[src/rtl/snake_body_streamer.sv]
// rtl/snake_body_streamer.sv - snake body state and head-to-tail segment streamer
// Optional SNAKE_WRAP_EN: wrap at playfield edges instead of flagging a wall hit.
module snake_body_streamer #(
  parameter int GAME_WIDTH  = 18,
  parameter int GAME_HEIGHT = 13,
  parameter int MAX_LEN     = 64,
  parameter int INIT_LEN    = 3,
  parameter int START_X     = 4,
  parameter int START_Y     = 7
) (
  input  logic                           clk,
  input  logic                           rst,
  input  logic                           scan_start,
  input  logic                           step_valid,
  output logic                           step_ready,
  input  logic [1:0]                     step_dir,
  input  logic                           step_grow,
  output logic [4:0]                     snake_x,
  output logic [3:0]                     snake_y,
  output logic [1:0]                     snake_dir,
  output logic                           snake_first,
  output logic                           snake_last,
  output logic                           snake_valid,
  output logic [4:0]                     snake_head_x,
  output logic [3:0]                     snake_head_y,
  output logic [$clog2(MAX_LEN+1)-1:0]   length,
  output logic                           full,
  output logic                           wall_hit,
  output logic                           collided
);

  localparam int PW = $clog2(MAX_LEN);
  localparam int LW = $clog2(MAX_LEN + 1);

  typedef enum logic {IDLE, STREAM} state_t;
  state_t state_q, state_d;

  logic [1:0]    ring [MAX_LEN];
  logic [PW-1:0] head_ptr, rd_ptr, ptr_dec;
  logic [4:0]    walk_x;
  logic [3:0]    walk_y;
  logic [LW-1:0] beat_idx;
  logic          step_fire, step_oob, stream_beat;
  logic [8:0]    step_pos;

  function automatic logic [8:0] move_pos(input logic [4:0] x, input logic [3:0] y,
                                          input logic [1:0] d);
    logic [4:0] nx;
    logic [3:0] ny;
    nx = x;
    ny = y;
    case (d)
      2'd0: ny = y - 4'd1;
      2'd1: ny = y + 4'd1;
      2'd2: nx = x - 5'd1;
      default: nx = x + 5'd1;
    endcase
`ifdef SNAKE_WRAP_EN
    if (d == 2'd0 && y == 4'd1) ny = 4'(GAME_HEIGHT);
    if (d == 2'd1 && y == 4'(GAME_HEIGHT)) ny = 4'd1;
    if (d == 2'd2 && x == 5'd1) nx = 5'(GAME_WIDTH);
    if (d == 2'd3 && x == 5'(GAME_WIDTH)) nx = 5'd1;
`endif
    return {nx, ny};
  endfunction

  assign step_ready  = (state_q == IDLE) && !scan_start;
  assign step_fire   = step_valid && step_ready;
  assign full        = (length == LW'(MAX_LEN));
  assign ptr_dec     = head_ptr - PW'(1);
  assign step_pos    = move_pos(snake_head_x, snake_head_y, step_dir);
  assign stream_beat = (state_q == STREAM) && (beat_idx != length);

`ifdef SNAKE_WRAP_EN
  assign step_oob = 1'b0;
  assign wall_hit = 1'b0;
`else
  logic [5:0] tx;
  logic [4:0] ty;
  logic       wall_q;

  always_comb begin
    tx = {1'b0, snake_head_x};
    ty = {1'b0, snake_head_y};
    case (step_dir)
      2'd0: ty = ty - 5'd1;
      2'd1: ty = ty + 5'd1;
      2'd2: tx = tx - 6'd1;
      default: tx = tx + 6'd1;
    endcase
  end

  assign step_oob = (tx == 6'd0) || (tx > 6'(GAME_WIDTH)) ||
                    (ty == 5'd0) || (ty > 5'(GAME_HEIGHT));
  assign wall_hit = wall_q;

  always_ff @(posedge clk) begin
    if (rst) wall_q <= 1'b0;
    else if (step_fire && step_oob) wall_q <= 1'b1;
  end
`endif

  always_comb begin
    state_d = state_q;
    if (scan_start) state_d = STREAM;
    else if (state_q == STREAM && beat_idx == length) state_d = IDLE;
  end

  always_ff @(posedge clk) begin
    if (rst) begin
      state_q      <= IDLE;
      snake_head_x <= 5'(START_X);
      snake_head_y <= 4'(START_Y);
      length       <= LW'(INIT_LEN);
      head_ptr     <= '0;
      rd_ptr       <= '0;
      walk_x       <= '0;
      walk_y       <= '0;
      beat_idx     <= '0;
      snake_x      <= '0;
      snake_y      <= '0;
      snake_dir    <= '0;
      snake_first  <= 1'b0;
      snake_last   <= 1'b0;
      snake_valid  <= 1'b0;
      collided     <= 1'b0;
      for (int i = 0; i < MAX_LEN; i++) ring[i] <= 2'd2;
    end else begin
      state_q <= state_d;

      // Out-of-field steps are consumed without touching the body.
      if (step_fire && !step_oob) begin
        {snake_head_x, snake_head_y} <= step_pos;
        head_ptr      <= ptr_dec;
        ring[ptr_dec] <= {step_dir[1], ~step_dir[0]};
        if (step_grow && !full) length <= length + LW'(1);
      end

      if (scan_start) begin
        snake_x          <= snake_head_x;
        snake_y          <= snake_head_y;
        snake_dir        <= ring[head_ptr];
        snake_first      <= 1'b1;
        snake_last       <= (length == LW'(1));
        snake_valid      <= 1'b1;
        {walk_x, walk_y} <= move_pos(snake_head_x, snake_head_y, ring[head_ptr]);
        rd_ptr           <= head_ptr + PW'(1);
        beat_idx         <= LW'(1);
      end else if (stream_beat) begin
        snake_x          <= walk_x;
        snake_y          <= walk_y;
        snake_dir        <= ring[rd_ptr];
        snake_first      <= 1'b0;
        snake_last       <= (beat_idx == length - LW'(1));
        snake_valid      <= 1'b1;
        {walk_x, walk_y} <= move_pos(walk_x, walk_y, ring[rd_ptr]);
        rd_ptr           <= rd_ptr + PW'(1);
        beat_idx         <= beat_idx + LW'(1);
      end else begin
        snake_x     <= '0;
        snake_y     <= '0;
        snake_dir   <= '0;
        snake_first <= 1'b0;
        snake_last  <= 1'b0;
        snake_valid <= 1'b0;
      end

      // Head cannot move while streaming, so the live head is the reference.
      if (snake_valid && !snake_first &&
          snake_x == snake_head_x && snake_y == snake_head_y)
        collided <= 1'b1;
    end
  end

endmodule

[config.mk]
export PLATFORM = ihp-sg13g2
export DESIGN_NAME = snake_body_streamer
export DESIGN_NICKNAME = d
export VERILOG_FILES = /design/src/rtl/snake_body_streamer.sv
export SDC_FILE = /design/constraint.sdc
export NUM_CORES = 1
export LEC_CHECK = 0
export BUFFER_PORTS_ARGS = -buffer_cell sg13g2_buf_2
export CAP_MARGIN = 5
export CORE_ASPECT_RATIO = 1.25
export CORE_MARGIN = 22
export CORE_UTILIZATION = 55
export CTS_BUF_LIST = sg13g2_buf_4
export CTS_CLUSTER_SIZE = 4
export DETAILED_ROUTE_END_ITERATION = 8
export GPL_TIMING_DRIVEN = 0
export PLACE_DENSITY = 0.76
export SETUP_SLACK_MARGIN = 0.5
export SLEW_MARGIN = 0
export SYNTH_ARGS = -nofsm -noshare
export SYNTH_HDL_FRONTEND = slang
export SYNTH_SLANG_ARGS = --single-unit
[constraint.sdc]
create_clock -name clk -period 3.65 [get_ports clk]
set_input_delay 0.1825 -clock clk [delete_from_list [all_inputs] [get_ports clk]]
set_output_delay 0.1825 -clock clk [all_outputs]
set_load 0.05 [all_outputs]
==> summary.md, run 1 <==
| Metric | Value |
|---|---|
| Initial antenna violation count | 0 |
| First-pass iteration count of the detailed router | 5 |
| Worst slew pin tran | ~0.55 ns |
| Sequential fraction of the synthesis area | 0.415 |
| WS Path Type | reg -> reg |
| Dpl hpwl | 46000 um |
| WL/cell | about 35 um |
| Pwr dens | ~180 nW/um2 |
| Post-route cell area | approximately 27000 um2 |
| Num Clock Sinks | 201 |
| 1st-iter DRT viols | ~960 |
| I/O pins | slightly above 40 |
| Routed vias | around 11000 |
| Placement Cell Area | between 20000 and 30000 um2 |
| GR Overflow Total | 0 |
| Maximum clock insertion buffer count | 3 |
| Mapped Avg Cell Area | roughly 19 um2 |
| Fmax | between 0.3 and 0.4 GHz |
| CP Cell Sequence | buf_2, buf_8, buf_1, buf_8, buf_2, mux4_1, mux4_1, o21ai_1, a21oi_1, buf_2, buf_1, o21ai_1, mux2_1, nand4_1 |
| All-layer global routing usage | 0.120 |
| CP endpoint kind | flip-flop |
| Crit start category | flip-flop |
| Fin crit share | 0.780 |
| Port buffer count | 36 |
| TritonCTS buffer count | 60 |
| Hold Violations, Final | 0 |
| H-tree depth | 3 |
| CP top delay family | buffers and inverters |
| # setup viols final | 0 |
| Total number of yosys warnings | 1 |
| CTS tree | done |
| Initial core utilization | 0.555 |
| DRC Markers | 0 |
| Worst-Skew Late Latency | roughly 0.41 ns |
| First-pass GRT wire length | ~84000 um |
| Post-Syn Area | 23700 um2 |
| WL Metal2 | 28300 um |
| Synth Register Bits | approximately 200 |
| Max-fanout violation count | 0 |
| HP Class | in -> reg |
| Leak | approximately 1100 nW |
| Nets | between 1500 and 2000 |
| Post-Route Setup TNS | 0 ns |
| Peak VDD IR | around 5.9 mV |
| Final Power | 4.83 mW |
| Vias/cell | between 6 and 7 |
| Share of layout cells above drive strength 1 | 0.106 |
| Critical Path AT | a little over 3 ns |
| Layout Skew | between 0.02 and 0.03 ns |
| Slowest cell on crit path | buf_1 |
| Crit path max fanout | 8 |
| Pin count of the biggest net entering global routing | 9 |
| WP data required | 3.88 ns |
| Number of diodes | 0 |
| Chip height | between 200 and 300 um |
| Vias in the first global route | 10800 |
| Drt total wl | 57900 um |
| Post-synth cell types | 36 |
| GPL Wtd Cong | roughly 0.53 |
| Routed Metal4 length | slightly above 7000 um |
| Final hold slack | roughly 0.09 ns |
| Die Footprint | ~63000 um2 |
| Num rows | 61 |
| Crit path time final | 2.85 ns |
| Routed Antenna Nets | 0 |
| Area Growth Syn to Fin | 14.4% |
| CTS Root Cell | buf_4 |
| Die W | 230 um |
| Final Max Slew Viols | 0 |
| Critical Path Most Common Cell | buf_2 |
| Core Box Area | between 40000 and 50000 um2 |
| Worst rel slew slack | 0.781 |
| Tapcell Cnt | 0 |
| Clock transition at path regs | 0.04 ns |
| Commonest register cell after synthesis | dfrbpq_1 |
| RSZ-0062 raised after global routing | no |
| Syn Inst Count | 1269 |
| CP max stage delay | ~0.34 ns |
| Critical path buffer and inverter count | 7 |
| Metal3 routed wirelength | between 20000 and 25000 um |
| Max-Cap Viols | 0 |
| Outcome | completed |
[cells in the final DEF, fill, tap and decap left out, types with 6 or more instances in the layout]
| cell type | count |
|---|---|
| dfrbpq_1 | 201 |
| tiehi | 201 |
| buf_1 | 188 |
| mux2_1 | 167 |
| nor2b_1 | 83 |
| buf_4 | 76 |
| or2_1 | 73 |
| mux4_1 | 69 |
| nand2_1 | 68 |
| nor2_1 | 64 |
| buf_2 | 55 |
| nand3_1 | 45 |
| a21oi_1 | 42 |
| nand4_1 | 40 |
| o21ai_1 | 38 |
| inv_1 | 30 |
| xnor2_1 | 28 |
| nor4_2 | 21 |
| nor3_1 | 20 |
| and2_1 | 20 |
| xor2_1 | 17 |
| a22oi_1 | 16 |
| nand2b_1 | 15 |
| buf_8 | 13 |
| nor4_1 | 13 |
| or3_1 | 12 |
| and3_1 | 10 |
| nand3b_1 | 10 |
| nor3_2 | 8 |
| a221oi_1 | 6 |
[logic make-up (layout without fill, tap and decap cells)]
| logic type | count (synthesis) | in the layout | share of synthesized area |
|---|---|---|---|
| muxes | 237 | 237 | 0.239 |
| and+or+nand+nor | 508 | 508 | 0.208 |
| xor gates and xnor gates | 45 | 45 | 0.0275 |
| AOI/OAI and AO/OA | 107 | 107 | 0.0443 |
| DFF | 201 | 201 | 0.415 |
| buffers and inverters | 170 | 366 | 0.0651 |
| other | 1 | 201 | 0.000306 |
[through the flow]
| step | cells | setup WS [ns] | utilization |
|---|---|---|---|
| 4_1_cts | 1665 | 0.653 | 0.635 |
| 3_5_place_dp | 1597 | 0.665 | 0.612 |
| 6_report | 1665 | 0.804 | 0.635 |
| 5_1_grt | 1665 | 0.687 | 0.635 |
| 2_1_floorplan | 1469 | 1.83 | - |
| 3_3_place_gp | 1505 | 1.57 | 0.597 |
[cells in the mapped netlist, drive strengths merged, types with 5 or more instances]
cell type	count	share of area
a21o	5	0.0027
and2	20	0.0076
buf	140	0.058
a221oi	6	0.0037
nand3	45	0.017
nor2	64	0.020
xnor2	28	0.017
nand3b	10	0.0054
o21ai	38	0.015
a21oi	42	0.016
a22oi	16	0.0073
mux4	69	0.11
mux2	168	0.13
nand2	68	0.021
nand4	40	0.018
nor4	34	0.025
dfrbpq	201	0.42
or3	12	0.0064
nor3	28	0.013
nor2b	83	0.032
inv	30	0.0070
or2	73	0.028
and3	10	0.0054
nand2b	15	0.0057
xor2	17	0.010
[registers in the layout (all words and copies together), names as in the netlist, named ones only]
signal / cells
state_q: 1
rd_ptr: 6
beat_idx: 7
length: 7
collided: 1
snake_last: 1
snake_head_y: 4
snake_valid: 1
walk_x: 5
ring: 128
wall_hit: 1
head_ptr: 6
walk_y: 4
snake_first: 1
snake_x: 5
snake_y: 4
snake_dir: 2
snake_head_x: 5
[area by class of cell]
cell class,instances,area [um2]
Clock inverter,2,12.7
Multi-Input combinational cell,897,12300
Timing Repair Buffer,129,1010
Inverter,30,165
Tie cell,201,1460
Clock buffer,65,943
Sequential cell,201,9850
Buffer,140,1380
Fill cell,2127,15600
[report_power, final]
group          internal, mW  total, mW  switching (mW)
sequential             2.92       2.93          0.0154
clock                 0.650       1.24           0.590
combinational         0.281      0.657           0.376
total                  3.85       4.83           0.981
[metal layers]
| metal | vias up | global-route usage | part of all wire |
|---|---|---|---|
| Metal4 | 20 | 0.0262 | 0.12 |
| Metal1 | 5330 | - | - |
| Metal2 | 5219 | 0.310 | 0.49 |
| Metal5 | - | 0 | 0.0017 |
| Metal3 | 701 | 0.161 | 0.38 |
[worst min-delay path, delay by kind of cell]
kind | cells | cell delay, ns
and+or+nand+nor | 2 | 0.13
AOI/OAI and AO/OA | 1 | 0.09
buffers and inverters | 1 | 0.06
[worst paths after layout]
kind,from,end,slack (ns),cells after the start
max reg2reg,flip-flop,walk_x[1],0.80,14
min reg2reg,wall_hit,wall_hit,0.29,2
max,flip-flop,walk_x[1],0.80,14
min,step_valid,wall_hit,0.09,4
[timing repair]
| action | CTS | global route |
|---|---|---|
| hold buffers | 1 | 0 |
| gates resized for setup | 0 | 1 |
| setup endpoints to repair | 0 | 1 |
| endpoints found under the hold margin | 1 | 0 |
| setup buffers | 0 | 0 |
Power figures use the tool's default switching activity.
==> run 2, diff against run 1 <==
Settings changed: ABC_AREA set to 1.
Clock period 3.65 ns to 2.87 ns, I/O delays scaled along.
==> run 2 against run 1 <==
  * Clock power up 26%
  * Sequential cell count did not move
  * Sequential power grew 28%
  * Critical endpoint is now ring[46][0]
==> summary.md, run 2 <==
| Metric | Value |
|---|---|
| Outcome | completed |
| Layout Skew | ~0.038 ns |
| Max-fanout violation count | 0 |
| Chip height | roughly 270 um |
| HP Class | in -> reg |
| Crit path time final | 2.27 ns |
| Dpl ws | -0.209 ns |
| Drt total wl | 66600 um |
| CTS Root Cell | buf_4 |
| Num Clock Sinks | 201 |
| Initial antenna violation count | 0 |
| WS Path Type | reg -> reg |
| Post-route cell area | ~27000 um2 |
| Fmax | 0.441 GHz |
| Dpl hpwl | between 50000 and 60000 um |
| DRC Markers | 0 |
| WL/cell | just over 30 um |
| Area leader, netlist | dfrbpq_1 |
| Combinational Power Share | 0.159 |
| First-pass iteration count of the detailed router | 5 |
| Maximum clock insertion buffer count | 3 |
| Top post-synthesis cells by area | dfrbpq_1, nand2_1, nand3_1 |
| Worst setup margin | about 0.60 ns |
| Clock power frac | 0.247 |
| Storage element area | 9850 um2 |
| Most common cell after layout, fill and taps aside | nand2_1 |
| RSZ-0062 raised after global routing | yes |
| Max-Cap Viols | 0 |
| Fin crit share | 0.791 |
| Final Power | approximately 6.3 mW |
| Post-Syn Area | 23000 um2 |
| All-layer global routing usage | 0.139 |
| Port buffer count | 37 |
| Fin util | 0.662 |
| GR Overflow Total | 0 |
| Num rows | 60 |
| Syn Inst Count | roughly 1800 |
| Worst rel slew slack | 0.737 |
| Reg power frac | 0.594 |
| CTS tree | done |
| Crit path max fanout | 8 |
| Leak | about 1000 nW |
| CP endpoint kind | flip-flop |
| Switch share | 0.231 |
| Reg with most FFs | ring |
| Die Footprint | roughly 60000 um2 |
| Routed vias | about 14000 |
| Multi-input combinational cell area | between 10000 and 15000 um2 |
| Initial core utilization | 0.555 |
| Synth Register Bits | between 200 and 250 |
| Vias/cell | between 6 and 7 |
| Share of the synthesized area in the top cell type | 0.429 |
| GPL Wtd Cong | 0.605 |
| Sw power | ~1.5 mW |
| Synth cell count leaders | nand2_1, nand3_1, dfrbpq_1 |
| Power Internal | roughly 4.9 mW |
| Placement Cell Area | approximately 25000 um2 |
| Peak VDD IR | 4.84 mV |
| Max reg flops | around 130 |
| TritonCTS buffer count | 60 |
| Share of layout cells above drive strength 1 | 0.136 |
| Sequential fraction of the synthesis area | 0.429 |
| Commonest register cell after synthesis | dfrbpq_1 |
| 1st-iter DRT viols | roughly 1400 |
| Crit start category | flip-flop |
| Post-synth cell types | 31 |
| Total number of yosys warnings | 1 |
| First-pass GRT wire length | ~95000 um |
| Area Growth Syn to Fin | 19.3% |
| Fill cell count | 2179 |
| Routed Antenna Nets | 0 |
| Most frequent cells in the layout | nand2_1, nand3_1, tiehi, dfrbpq_1, inv_1 |
| # setup viols final | 0 |
| Most numerous cell in the Yosys netlist | nand2_1 |
| Mapped Avg Cell Area | around 13 um2 |
| Worst slew pin tran | around 0.66 ns |
| Final non-filler cell total | 2200 |
| Core Box Area | approximately 41000 um2 |
| Pwr dens | roughly 230 nW/um2 |
| Worst-Skew Late Latency | 0.41 ns |
| Hold Violations, Final | 0 |
| Critical Path AT | about 2.5 ns |
| I/O pins | 41 |
| Hold depth | 3 |
| Pin count of the biggest net entering global routing | 9 |
| R2r worst-path depth | 23 |
| DP Cell Count | 2094 |
| H-tree depth | 3 |
| Die W | 227 um |
| Nets | 2201 |
| Tapcell Cnt | 0 |
| Final Max Slew Viols | 0 |
| Clock transition at path regs | ~0.04 ns |
| Vias in the first global route | between 10000 and 15000 |
| Top flop regs | ring: 128 flops, beat_idx: 7 flops, length: 7 flops |
| WP data required | between 3 and 4 ns |
| Number of diodes | 0 |
run 2: cells by family (layout without fill, tap and decap cells):
group,Yosys count,after routing,synth area share
mux,1,1,0.000790
other cells,1,201,0.000316
xor+xnor,44,44,0.0278
buf+inv,315,550,0.0933
simple gates,822,822,0.296
flops,201,201,0.429
compound gates,381,381,0.154
run 2: area by class of cell:
type,instances,share of cell area
repair buffers,167,0.0628
multi-input cells,1248,0.406
flip-flops and latches,201,0.360
clock buffers,65,0.0344
clock inverters,3,0.000596
tie cells,201,0.0532
inverters,204,0.0427
plain buffers,111,0.0403
run 2: critical path, stage by stage, from the launching register on:
cell,delay [ns]
dfrbpq_2,0.19
buf_8,0.08
nand2_2,0.06
xnor2_1,0.12
nand2_1,0.05
o21ai_1,0.10
nor2_1,0.10
a22oi_1,0.09
a21oi_1,0.09
nor2b_1,0.11
o21ai_1,0.08
buf_2,0.10
nor2b_2,0.06
buf_8,0.09
buf_16,0.07
nand2_2,0.09
buf_8,0.11
buf_16,0.08
nor2b_2,0.06
buf_8,0.12
nand2_2,0.07
buf_4,0.10
nand3_1,0.04
o21ai_1,0.07
run 2: path summary, 6_finish.rpt:
path | start | to | slack, ns
worst max-delay path | snake_head_x[1] | ring[46][0] | 0.60
worst min-delay path | step_dir[0] | ring[4][0] | 0.03
worst max register to register | snake_head_x[1] | ring[46][0] | 0.60
worst min register to register | wall_hit | wall_hit | 0.28
run 2: repair_timing:
action                     4_1_cts  5_1_grt
setup buffers                    8       28
setup endpoints to repair      147      140
hold buffers                     1        1
pin swaps                        5       19
hold endpoints to repair         1        2
gates resized for setup         64       91
run 2: power by group through the flow:
stage               clock network, mW  logic [mW]  registers (mW)
detailed placement                  0       0.871            3.80
floorplan                           0       0.541            3.82
global route                     1.68        1.07            3.76
global placement                    0       0.806            3.80
finish                           1.56        1.01            3.76
CTS                              1.56       0.905            3.76
run 2: through the flow:
stage               setup TNS, ns  hold slack, ns
global route                    0         0.00130
global placement                0           0.272
CTS                             0         0.00336
finish                          0          0.0327
floorplan                       0           0.266
detailed placement          -6.10           0.282
run 2: metal layers:
| layer | wire [um] | vias to the layer above | track usage |
|---|---|---|---|
| Metal5 | 464 | - | 0.000506 |
| Metal4 | 11600 | 85 | 0.0443 |
| Metal3 | 25800 | 1159 | 0.192 |
| Metal2 | 28700 | 6358 | 0.340 |
| Metal1 | - | 6623 | - |
==> run 3, diff against run 2 <==
Settings changed: PLACE_DENSITY 0.76 to 0.79.
Clock period 2.87 ns to 1.9 ns, I/O delays scaled along.
==> run 3 against run 2 <==
  * The run now ends with negative setup slack unresolved
  * Count of clock-buffer cells in the layout stayed put
  * Via count grew 8.6%
  * Hold slack better by 0.020 ns
  * Critical path type unchanged
  * Critical endpoint is now length[4]
  * Highest routed layer unchanged
==> summary.md, run 3 (same netlist as run 2, synthesis figures left out) <==
| Metric | Value |
|---|---|
| Dpl hpwl | ~52000 um |
| Pwr dens | ~330 nW/um2 |
| Routed vias | roughly 15000 |
| Hold Violations, Final | 0 |
| Reg with most FFs | ring |
| Peak VDD IR | a little over 8 mV |
| Core Box Area | roughly 41000 um2 |
| Final Power | ~10 mW |
| # setup viols final | about 170 |
| Reg-to-reg critical path startpoint | snake_head_x[0] |
| Nets | 2340 |
| Combinational Power Share | 0.196 |
| Max-Cap Viols | 0 |
| CP max stage delay | 0.20 ns |
| Crit path max fanout | 5 |
| CP top delay family | buffers and inverters |
| Hold depth | 3 |
| Layout Skew | between 0.03 and 0.04 ns |
| Die W | approximately 230 um |
| CTS Root Cell | buf_4 |
| R2R Path End | length[4] |
| I/O pins | 41 |
| First-pass iteration count of the detailed router | 5 |
| TritonCTS buffer count | 60 |
| Top flop regs | ring: 128 flops, beat_idx: 7 flops, length: 7 flops |
| Crit path time final | around 2.4 ns |
| HP Class | in -> reg |
| Fmax | a little over 0.4 GHz |
| Worst rel slew slack | 0.667 |
| R2r worst-path depth | 24 |
| Number of diodes | 0 |
| Clock transition at path regs | 0.04 ns |
| Fill cell count | around 1800 |
| 1st-iter DRT viols | around 2000 |
| Switch share | 0.243 |
| Worst slew pin tran | 0.836 ns |
| First-pass GRT wire length | around 110000 um |
| Critical Path AT | 2.68 ns |
| Hold Startpoint | step_dir[0] |
| GPL Wtd Cong | approximately 0.6 |
| Reg power frac | 0.561 |
| Sw power | between 2 and 2.5 mW |
| Clock power frac | 0.244 |
| Max-fanout violation count | 0 |
| Most frequent cells in the layout | nand2_1, nand3_1, buf_1, tiehi, dfrbpq_1 |
| H-tree depth | 3 |
| Max reg flops | around 130 |
| Die Footprint | approximately 60000 um2 |
| Pin count of the biggest net entering global routing | 9 |
| Num rows | 60 |
| Num Clock Sinks | approximately 200 |
| Routed Antenna Nets | 0 |
| Tapcell Cnt | 0 |
| Outcome | finished with violations |
| RSZ-0062 raised after global routing | yes |
| Leak | between 800 and 900 nW |
| Slowest cell on crit path | o21ai_1 |
| Area Growth Syn to Fin | 34.7% |
| Fin crit share | 1.27 |
| WL/cell | 31.8 um |
| R2r setup slk | -0.52 ns |
| Failing checks | negative setup slack |
| WS Path Type | reg -> reg |
| Worst-Skew Late Latency | about 0.4 ns |
| Hold EP | ring[44][0] |
| Chip height | between 200 and 300 um |
| All-layer global routing usage | 0.153 |
| Worst setup margin | -0.520 ns |
| Vias in the first global route | 13800 |
| Share of layout cells above drive strength 1 | 0.243 |
| Power Internal | approximately 7.7 mW |
| WP data required | 2.16 ns |
| CTS tree | done |
| Port buffer count | 37 |
| DRC Markers | 0 |
| Vias/cell | roughly 6.6 |
| Maximum clock insertion buffer count | 3 |
| Drt total wl | about 75000 um |
| Most common cell after layout, fill and taps aside | nand2_1 |
| Critical Path Most Common Cell | buf_8 |
| Crit start category | flip-flop |
| Final hold slack | ~0.053 ns |
| Critical path buffer and inverter count | 11 |
| CP endpoint kind | flip-flop |
| CP Cell Sequence | buf_8, buf_16, nor2_2, xnor2_1, o21ai_1, nor2_1, a22oi_1, nor2_2, nand2_2, and2_1, o21ai_1, buf_2, nor2b_2, buf_8, buf_16, buf_1, buf_16, buf_8, nand2_2, buf_1, buf_8, inv_4, nand2_2, a21oi_1 |
| Initial antenna violation count | 0 |
| GR Overflow Total | 0 |
| Final Max Slew Viols | 0 |
| Initial core utilization | 0.555 |
[run 3: cell types whose count changed in the layout (fill, tap and decap cells not counted), sizes merged]
cell and change:
dlygate4sd3 +3, buf +136, inv +15
[run 3: power groups by stage]
stage / sequential, mW / combinational (mW) / clock (mW)
after global routing: 5.69 / 2.08 / 2.65
final: 5.69 / 1.98 / 2.47
after floorplan: 5.77 / 0.928 / 0
after CTS: 5.68 / 1.77 / 2.44
after global placement: 5.74 / 1.32 / 0
after detailed placement: 5.74 / 1.42 / 0
[run 3: layout make-up]
cell class / count / area [um2] / share of cell area
clock buffers: 65 / 943 / 0.0305
repair buffers: 306 / 3800 / 0.123
clock inverters: 18 / 99.8 / 0.00322
tie cells: 201 / 1460 / 0.0471
multi-input cells: 1248 / 11800 / 0.382
inverters: 204 / 1320 / 0.0427
plain buffers: 111 / 1640 / 0.0531
flip-flops and latches: 201 / 9870 / 0.319
[run 3: how the worst max path moves through the flow]
stage                               start     endpoint  slack (ns)  cells after the start
final                     snake_head_x[0]    length[4]       -0.52                     24
after global routing      snake_head_x[0]    length[1]       -0.64                     22
after CTS                 snake_head_x[0]   ring[6][1]       -0.34                     23
after detailed placement  snake_head_x[0]  ring[59][1]       -1.20                     21
after global placement    snake_head_y[1]  ring[35][1]       -0.47                     18
after floorplan           snake_head_x[0]  ring[27][1]      -0.002                     20
[run 3: layer usage]
layer | vias up | global-route usage | wire (um)
Metal5 | - | 0.000618 | 844
Metal4 | 131 | 0.0526 | 14400
Metal3 | 1520 | 0.203 | 27400
Metal2 | 6854 | 0.384 | 32200
Metal1 | 6943 | - | -
[run 3: worst reg2reg max path: stages, from the launching register on]
cell and delay (ns):
dfrbpq_2 0.19, buf_8 0.08, buf_16 0.07, nor2_2 0.08, xnor2_1 0.13, o21ai_1 0.20, nor2_1 0.08, a22oi_1 0.16
nor2_2 0.09, nand2_2 0.03, and2_1 0.09, o21ai_1 0.06, buf_2 0.10, nor2b_2 0.07, buf_8 0.09, buf_16 0.06
buf_1 0.11, buf_16 0.10, buf_8 0.07, nand2_2 0.06, buf_1 0.09, buf_8 0.08, inv_4 0.05, nand2_2 0.05
a21oi_1 0.09
[run 3: metrics by stage]
| step | setup TNS [ns] | setup slack (ns) | utilization | area, um2 | instances |
|---|---|---|---|---|---|
| floorplan | -0.00189 | -0.00189 | - | 25400 | 1965 |
| global placement | -28.28 | -0.467 | 0.621 | 25700 | 2002 |
| detailed placement | -132.61 | -1.20 | 0.637 | 26400 | 2094 |
| CTS | -39.59 | -0.339 | 0.730 | 30200 | 2315 |
| global route | -86.73 | -0.641 | 0.748 | 31000 | 2354 |
| finish | -66.37 | -0.520 | 0.748 | 31000 | 2354 |
[run 3: timing repair]
item,CTS,global route
hold buffers,5,0
setup buffers,133,39
endpoints found under the hold margin,8,0
pin swaps,71,47
gates resized for setup,264,81
endpoints found under the setup margin,192,198
